### config.mk
export PLATFORM = ihp-sg13g2
export DESIGN_NAME = mem_access_unit
export DESIGN_NICKNAME = d
export VERILOG_FILES = /design/src/rtl/mem_access_unit.sv
export SDC_FILE = /design/constraint.sdc
export NUM_CORES = 1
export LEC_CHECK = 0
export ABC_AREA = 1
export BUFFER_PORTS_ARGS = -buffer_cell sg13g2_buf_2
export CAP_MARGIN = 20
export CORE_MARGIN = 24
export CORE_UTILIZATION = 44
export CTS_BUF_LIST = sg13g2_buf_8 sg13g2_buf_16
export DETAILED_ROUTE_END_ITERATION = 6
export PLACE_DENSITY = 0.71
export SLEW_MARGIN = 15
export SYNTH_ARGS = -nofsm -noshare
export SYNTH_HDL_FRONTEND = slang
export SYNTH_SLANG_ARGS = --single-unit
### constraint.sdc
create_clock -name Clk -period 3.3 [get_ports Clk]
set_input_delay 0.66 -clock Clk [delete_from_list [all_inputs] [get_ports Clk]]
set_output_delay 0.66 -clock Clk [all_outputs]
set_load 0.01 [all_outputs]
### src/rtl/mem_access_unit.sv
// Purpose: memory-stage access unit; lw/sw/lb/sb to a word-wide RAM over a req/ack handshake.
// Latency: Done at k+2 cycles after Start for word/lb ops and 2k+3 for sb (k = Ack delay); faults finish in 1.
// Backpressure: Busy stalls the pipeline and Start is ignored until IDLE; a missing Ack aborts after TIMEOUT cycles.
module mem_access_unit #(
  parameter int          ADDR_W    = 10,
  parameter logic [31:0] BASE_ADDR = 32'h0000_0400,
  parameter int          TIMEOUT   = 255
) (
  input  logic              Clk,
  input  logic              Reset,
  input  logic              Start,
  input  logic              MEM_WrEn,
  input  logic              ByteOp,
  input  logic [31:0]       ALU_MEM_Addr,
  input  logic [31:0]       MEM_DataIn,
  output logic [31:0]       MEM_out,
  output logic              Busy,
  output logic              Done,
  output logic              Err,
  output logic              Ram_Req,
  output logic              Ram_We,
  output logic [ADDR_W-1:0] Ram_Addr,
  output logic [31:0]       Ram_Wdata,
  input  logic [31:0]       Ram_Rdata,
  input  logic              Ram_Ack
);

  typedef enum logic [2:0] {IDLE, RD, WR, RMW_RD, RMW_WR, DONE} state_t;

  localparam logic [32:0] RANGE_BYTES = 33'd4 << ADDR_W;
  localparam logic [7:0]  TO_LAST     = 8'(TIMEOUT - 1);

  state_t      state_q, state_d;
  logic        err_q, err_d;
  logic [7:0]  cnt_q, cnt_d;
  logic [1:0]  lane_q;
  logic        byte_q;
  logic [31:0] off;
  logic        fault;
  logic        accept;
  logic [31:0] merged;
  logic [7:0]  rd_byte;

  // Offset from the RAM window; wraps so addresses below the base land far out of range.
  assign off    = ALU_MEM_Addr - BASE_ADDR;
  assign fault  = ({1'b0, off} >= RANGE_BYTES) || (!ByteOp && (ALU_MEM_Addr[1:0] != 2'b00));
  assign accept = (state_q == IDLE) && Start;

  assign rd_byte = Ram_Rdata[{lane_q, 3'b000} +: 8];

  // Store byte is parked in Ram_Wdata[7:0] during RMW_RD, then spliced into the word just read.
  always_comb begin
    merged = Ram_Rdata;
    merged[{lane_q, 3'b000} +: 8] = Ram_Wdata[7:0];
  end

  // FSM state, error flag and Ack-wait counter registers.
  always_ff @(posedge Clk or negedge Reset) begin
    if (!Reset) begin
      state_q <= IDLE;
      err_q   <= 1'b0;
      cnt_q   <= 8'd0;
    end else begin
      state_q <= state_d;
      err_q   <= err_d;
      cnt_q   <= cnt_d;
    end
  end

  // Next-state, timeout counting and handshake outputs decoded from the state.
  always_comb begin
    state_d = state_q;
    err_d   = err_q;
    cnt_d   = cnt_q;
    Busy    = 1'b0;
    Done    = 1'b0;
    Err     = 1'b0;
    Ram_Req = 1'b0;
    Ram_We  = 1'b0;
    case (state_q)
      IDLE: begin
        if (Start) begin
          cnt_d = 8'd0;
          if (fault) begin
            state_d = DONE;
            err_d   = 1'b1;
          end else begin
            err_d   = 1'b0;
            state_d = !MEM_WrEn ? RD : (ByteOp ? RMW_RD : WR);
          end
        end
      end
      RD, WR, RMW_RD, RMW_WR: begin
        Busy    = 1'b1;
        Ram_Req = 1'b1;
        Ram_We  = (state_q == WR) || (state_q == RMW_WR);
        if (Ram_Ack) begin
          cnt_d   = 8'd0;
          state_d = (state_q == RMW_RD) ? RMW_WR : DONE;
        end else if (cnt_q == TO_LAST) begin
          cnt_d   = 8'd0;
          state_d = DONE;
          err_d   = 1'b1;
        end else begin
          cnt_d = cnt_q + 8'd1;
        end
      end
      DONE: begin
        Done    = 1'b1;
        Err     = err_q;
        state_d = IDLE;
      end
      default: state_d = IDLE;
    endcase
  end

  // Request latching at accept, load result capture, and sb write-word assembly.
  always_ff @(posedge Clk or negedge Reset) begin
    if (!Reset) begin
      MEM_out   <= 32'd0;
      Ram_Addr  <= '0;
      Ram_Wdata <= 32'd0;
      lane_q    <= 2'd0;
      byte_q    <= 1'b0;
    end else begin
      if (accept) begin
        Ram_Addr  <= off[ADDR_W+1:2];
        Ram_Wdata <= MEM_DataIn;
        lane_q    <= ALU_MEM_Addr[1:0];
        byte_q    <= ByteOp;
      end
      if ((state_q == RD) && Ram_Ack) begin
        MEM_out <= byte_q ? {24'd0, rd_byte} : Ram_Rdata;
      end
      if ((state_q == RMW_RD) && Ram_Ack) begin
        Ram_Wdata <= merged;
      end
    end
  end

endmodule

# Yosys cells after proc, flatten, opt, wreduce, memory -nomap -nowiden
# Cells that the tools add are included.
totals:
  ff_bits: 89
  elab_cells: 65
  in_bits: 102
  output_inout_bits: 79
op_classes:
  n_eq_ne: 10
  mux: 25
  order_cmp: 1
  n_shift: 3
  n_reduce_logical: 15
  n_addsub: 3
op_table:
  columns: ["op", "count"]
  rows:
  - ["$mux W32", 3]
  - ["$bwmux W32", 1]
  - ["$ge A32 B13 Y1 const B", 1]
  - ["$shift A8 B7 Y32 const A", 1]
  - ["$shiftx A32 B6 Y8", 1]
  - ["$shiftx A8 B7 Y32", 1]
  - ["$sub A32 B11 Y32 const B", 1]
  - ["$mux W8", 3]
  - ["$pmux W8 S2", 1]
  - ["$mux W3", 4]
  - ["$mux W1", 10]
  - ["$add A8 B1 Y8 const B", 1]
  - ["$eq A8 B8 Y1 const B", 1]
  - ["$neg A5 Y7", 1]
  - ["$eq A3 B2 Y1 const B", 2]
  - ["$eq A3 B3 Y1 const B", 2]
  - ["$ne A2 B2 Y1 const B", 3]
  - ["$pmux W3 S2", 1]
  - ["$reduce_bool A2 Y1", 3]
  - ["$logic_and A1 B1 Y1", 4]
  - ["$reduce_and A2 Y1", 2]
  - ["$reduce_and A4 Y1", 1]
  - ["$reduce_or A4 Y1", 1]
  - ["$eq A3 B1 Y1 const B", 1]
  - ["6 further kinds", 7]

# Logic depth before layout (Yosys ltp)
depth:
  ltp_word: 6
  ltp_mapped: 10
  ltp_nobuf: 9

# Least setup slack after synthesis
# OpenSTA, ideal clock, no wires.
synth_timing:
  path_kind: "in2reg"
  start: "input port Ram_Ack"
  end: "register Ram_Wdata[6]"
  cell_stages: 8
  slack_ns: 1.839
  t_arrival_ns: 1.334
  required_time_ns: 3.173
  setup_time_ns: 0.127
  path_buffers: 2
  path_cell_list: "nand2_1 nor3_2 nor2_1 buf_4 a21oi_2 buf_8 nand2_1 o21ai_1"
synth_via:
  elab_chain_cells: 2
  word_cells_on_any_way: 3
  classes_between: "mux: 1; reduce/logical: 2"
synth_lines:
  columns: ["element", "line_no", "rtl"]
  rows:
  - ["start: declaration", "25", "input logic Ram_Ack"]
  - ["$logic_and A1 B1 Y1 *", "135", "if ((state_q == RMW_RD) && Ram_Ack) begin"]
  - ["$mux W32 or $reduce_bool A2 Y1 (tied branches)", null, null]
  - ["end signal: assignment", "128", "Ram_Wdata <= MEM_DataIn;"]
  - ["end signal: assignment", "136", "Ram_Wdata <= merged;"]
  - ["end: declaration", "23", "output logic [31:0] Ram_Wdata,"]
# Mark *: on every way between the ends. The rest lies on a longest branch, timed or not.
# A chain may end at the register's enable or synchronous reset.

# Worst setup path in the final report
layout_timing:
  start: "input port Ram_Ack"
  end: "register Ram_Wdata[13]"
# The elaborated chain is that of the path after synthesis.

==> impl.org <==
** Final layout
- N_diodes :: 0
- After routing the design area is around 11,000 sq um.
- Filler Cells Inserted :: 1,040
- Final Net Count :: 902
- Fraction of the core area covered by cells at the end of the flow :: about three fifths
- Compared with the post-synthesis result, the final layout area differs by 30.1%.
- In the final layout, the share of cells above drive strength 1 is roughly a quarter.

** Detailed routing
- In this run the remaining antenna-violating nets after routing total 0.
- DRC violation count after routing :: 0
- Drt via density :: 5.74
- Routed via count :: 4,624
- Detailed Route Iter0 Violations :: 245
- For this block, the routed nets add up to 23,000 um of wire.
- Dividing the detail-routed wire length by the instance count gives 28.5 um.
- Before antenna repair, the detailed router went through 4 iterations.

** Timing
- Final worst-path cycle share :: 56.1%
- Pins over their slew limit :: 0
- Setup repair after global routing left no endpoint under its margin.
- Post-route worst setup slack :: 1.45 ns
- For the final database, setup skew stands at 0.00608 ns.
- Static timing analysis puts the maximum clock frequency at about 540 MHz.
- Relative slew slack :: ~90%
- Max-fanout violation count :: 1
- Transition time of the tightest slew-check pin :: 0.247 ns
- Setup-violating endpoint count in the final report :: 0
- Tmin final :: 1.85 ns
- Final hold violation count :: 0
- For the final routed database, the setup TNS stands at 0 ns.

** Global routing
- Wire length of the first global-routing pass :: 33,200 um
- Total routing usage reported by global routing :: 8.73%
- The number of global-route vias before repair came to 4,653.
- Antenna violations before repair :: 0
- Remaining global-route overflow :: 0
- Entering global routing, the biggest net connects 17 pins.

** Clock tree
- The number of hold buffers added after CTS was 0.
- Library cell used as clock root buffer :: sg13g2_buf_8
- Clk buf depth :: 2
- Clock insertion delay at the later pin of the skew report :: roughly 0.29 ns
- Clock-pin slew on the worst setup and hold paths :: 0.03 ns
- Number of clock buffers inserted by TritonCTS :: 17
- Sink Count :: 89
- TritonCTS built the clock tree.
- Post-cts repair resize count :: 0
- Post-CTS Repair Setup Buffers :: 0
- Number of H-tree levels :: 4

** Status
- Failing checks :: max-fanout violations
- Result of the run :: complete, but fails checks

** Synthesis
- Mapped Avg Cell Area :: 14.7 sq um
- Summed over its instances, the top area cell type makes up 51.6% of the synthesized netlist area.
- After synthesis, the cell types taking the most area are sg13g2_dfrbpq_1, sg13g2_o21ai_1, sg13g2_nand2_1.
- The synthesized netlist contains 26 unique library cells.
- Of all cell types, the one taking the most synthesized area is sg13g2_dfrbpq_1.
- The cell area that synthesis handed to floorplanning was ~8500 sq um.
- Counting every net in the synthesized netlist gives 677.
- Summing the sequential cell areas from Yosys gives approximately 52% of the chip area.
- Synthesis handed over a netlist of approximately 580 instances.
- Flop and latch count out of synthesis :: 89
- For this run, the number of Yosys warnings is 1.

** Floorplan
- Row generation in the floorplan step produced 36 rows.
- The flow inserted 0 tap cells.
- The die covers between 30,000 and 40,000 sq um.
- Core region area :: about 19,000 sq um
- Pin placement for this block handled 181 I/O pins.
- Once the floorplan was initialized, standard cells occupied 44.9% of the core.
- Die Height :: 187 um
- DIE WIDTH :: 187 um

** Min path
- The path with the worst hold slack has its endpoint at MEM_out[10]$_DFFE_PN0P_.
- The worst hold path passes through 2 cells.
- Start point of the worst hold path :: MEM_out[10]$_DFFE_PN0P_
- Worst hold path type :: reg -> reg

** Power and ir drop
- In this run the power density over the cells is 420 nW/um^2.
- Cell leakage power :: about 560 nW
- Across the VDD grid, the largest voltage drop is about 0.0052 V.

** Flow run
- Max-cap violations in this run came to 0.

** Placed design
- Placed wire-length estimate after detailed placement :: 19,400 um
- The placed instances occupy a cell area of 10,200 sq um.
- At the placement stage, the worst setup path has a slack of 1.15 ns.
- # port buffers :: 180
- The congestion estimate from routability-driven global placement came to 0.601.

** Critical path
- For the worst setup path, the data required time is 3.46 ns.
- Largest fanout on the critical path :: 8
- Number of cells on the worst reg-to-reg path :: 9
- Series of cell instances along the critical path :: buf_2 -> nand2_1 -> nor3_2 -> buf_1 -> buf_1 -> buf_1 -> buf_1 -> buf_1 -> nor3_1 -> nor3_1
- The worst setup path is launched from an input port.
- The worst register-to-register path begins at state_q[1]$_DFFE_PN0P_.
- The slowest stage of the critical path belongs to the cell sg13g2_nor3_2.
- Cell seen most often among critical-path stages :: sg13g2_buf_1
- The largest single stage delay on the critical path is 0.20 ns.
- Critical Setup Path Class :: in -> reg
- Across all register-to-register paths, the minimum setup slack is 1.61 ns.
- Worst setup EP type :: flop
- Data arrival time of the worst path :: around 2.0 ns
- Endpoint of the most critical register-to-register path :: Ram_Wdata[13]$_DFFE_PN0P_
## cell usage in the layout, fill, tap and decap left out, drive strengths merged
| cell | synthesis | final |
|---|---|---|
| a21oi | 13 | 13 |
| a221oi | 8 | 8 |
| a22oi | 9 | 9 |
| and2 | 1 | 1 |
| buf | 30 | 253 |
| dfrbpq | 89 | 89 |
| inv | 75 | 82 |
| mux2 | 8 | 8 |
| nand2 | 83 | 83 |
| nand2b | 2 | 2 |
| nand3 | 46 | 46 |
| nor2 | 64 | 64 |
| nor2b | 17 | 17 |
| nor3 | 51 | 51 |
| nor4 | 1 | 1 |
| o21ai | 73 | 73 |
| xnor2 | 4 | 4 |
| xor2 | 1 | 1 |
## cell families (layout without fill, tap and decap cells)
logic type / Yosys count / after routing / synth area share [%]
simple gates: 265 / 265 / 25.8
buf+inv: 105 / 335 / 8.22
compound gates: 103 / 103 / 11.8
flops: 89 / 89 / 51.6
mux: 8 / 8 / 1.72
xor+xnor: 5 / 5 / 0.859
## cells in the mapped netlist (all sizes together)
cell,number
xnor2,4
mux2,8
nor2,64
nor2b,17
nor4,1
a221oi,8
a22oi,9
dfrbpq,89
buf,30
and2,1
nand2b,2
xor2,1
inv,75
nand2,83
nor3,51
o21ai,73
a21oi,13
nand3,46
## power by group
group	internal (mW)	switching (mW)
Clock	0.731	0.339
Combinational	0.538	0.804
Sequential	2.05	0.151
Total	3.32	1.29
## metrics by stage
step / power (mW) / hold slack (ns) / std cells
global placement: 3.53 / 0.285 / 781
finish: 4.62 / 0.297 / 805
global route: 4.86 / 0.312 / 805
detailed placement: 3.57 / 0.286 / 781
floorplan: 2.92 / 0.272 / 575
CTS: 4.65 / 0.296 / 805
## worst max-delay path by stage
stage,slack (ns),startpoint,end,cells past startpoint
global placement,1.22,Ram_Ack,Ram_Wdata[14]$_DFFE_PN0P_,10
floorplan,1.84,Ram_Ack,Ram_Wdata[6]$_DFFE_PN0P_,8
finish,1.45,Ram_Ack,Ram_Wdata[13]$_DFFE_PN0P_,10
global route,1.32,Ram_Ack,Ram_Wdata[14]$_DFFE_PN0P_,10
detailed placement,1.15,Ram_Ack,Ram_Wdata[13]$_DFFE_PN0P_,10
CTS,1.47,Ram_Ack,Ram_Wdata[13]$_DFFE_PN0P_,10
## state kept, by name, summed over array words and instances, names as in the netlist
signal	cells
state_q	3
Ram_Addr	10
MEM_out	32
Ram_Wdata	32
byte_q	1
cnt_q	8
err_q	1
lane_q	2
## worst max-delay path, delay by kind of cell
kind	cells	cell delay, ns
buffers and inverters	6	0.90
AND/OR/NAND/NOR	4	0.46
## layout make-up
type	instances	area, sq um	area share, %
clock inverters	7	38.1	0.347
inverters	75	410	3.73
multi-input cells	381	3400	30.9
repair buffers	236	2040	18.6
clock buffers	17	749	6.82
flip-flops and latches	89	4360	39.7
## per-layer routing
layer	part of all wire [%]	track usage, %	routed length, um
Metal2	49	21.4	11300
Metal3	47	14.1	10700
Metal4	4.2	0.209	971
Metal5	0	0	0
Note: power is estimated with default switching activity, not from simulation.
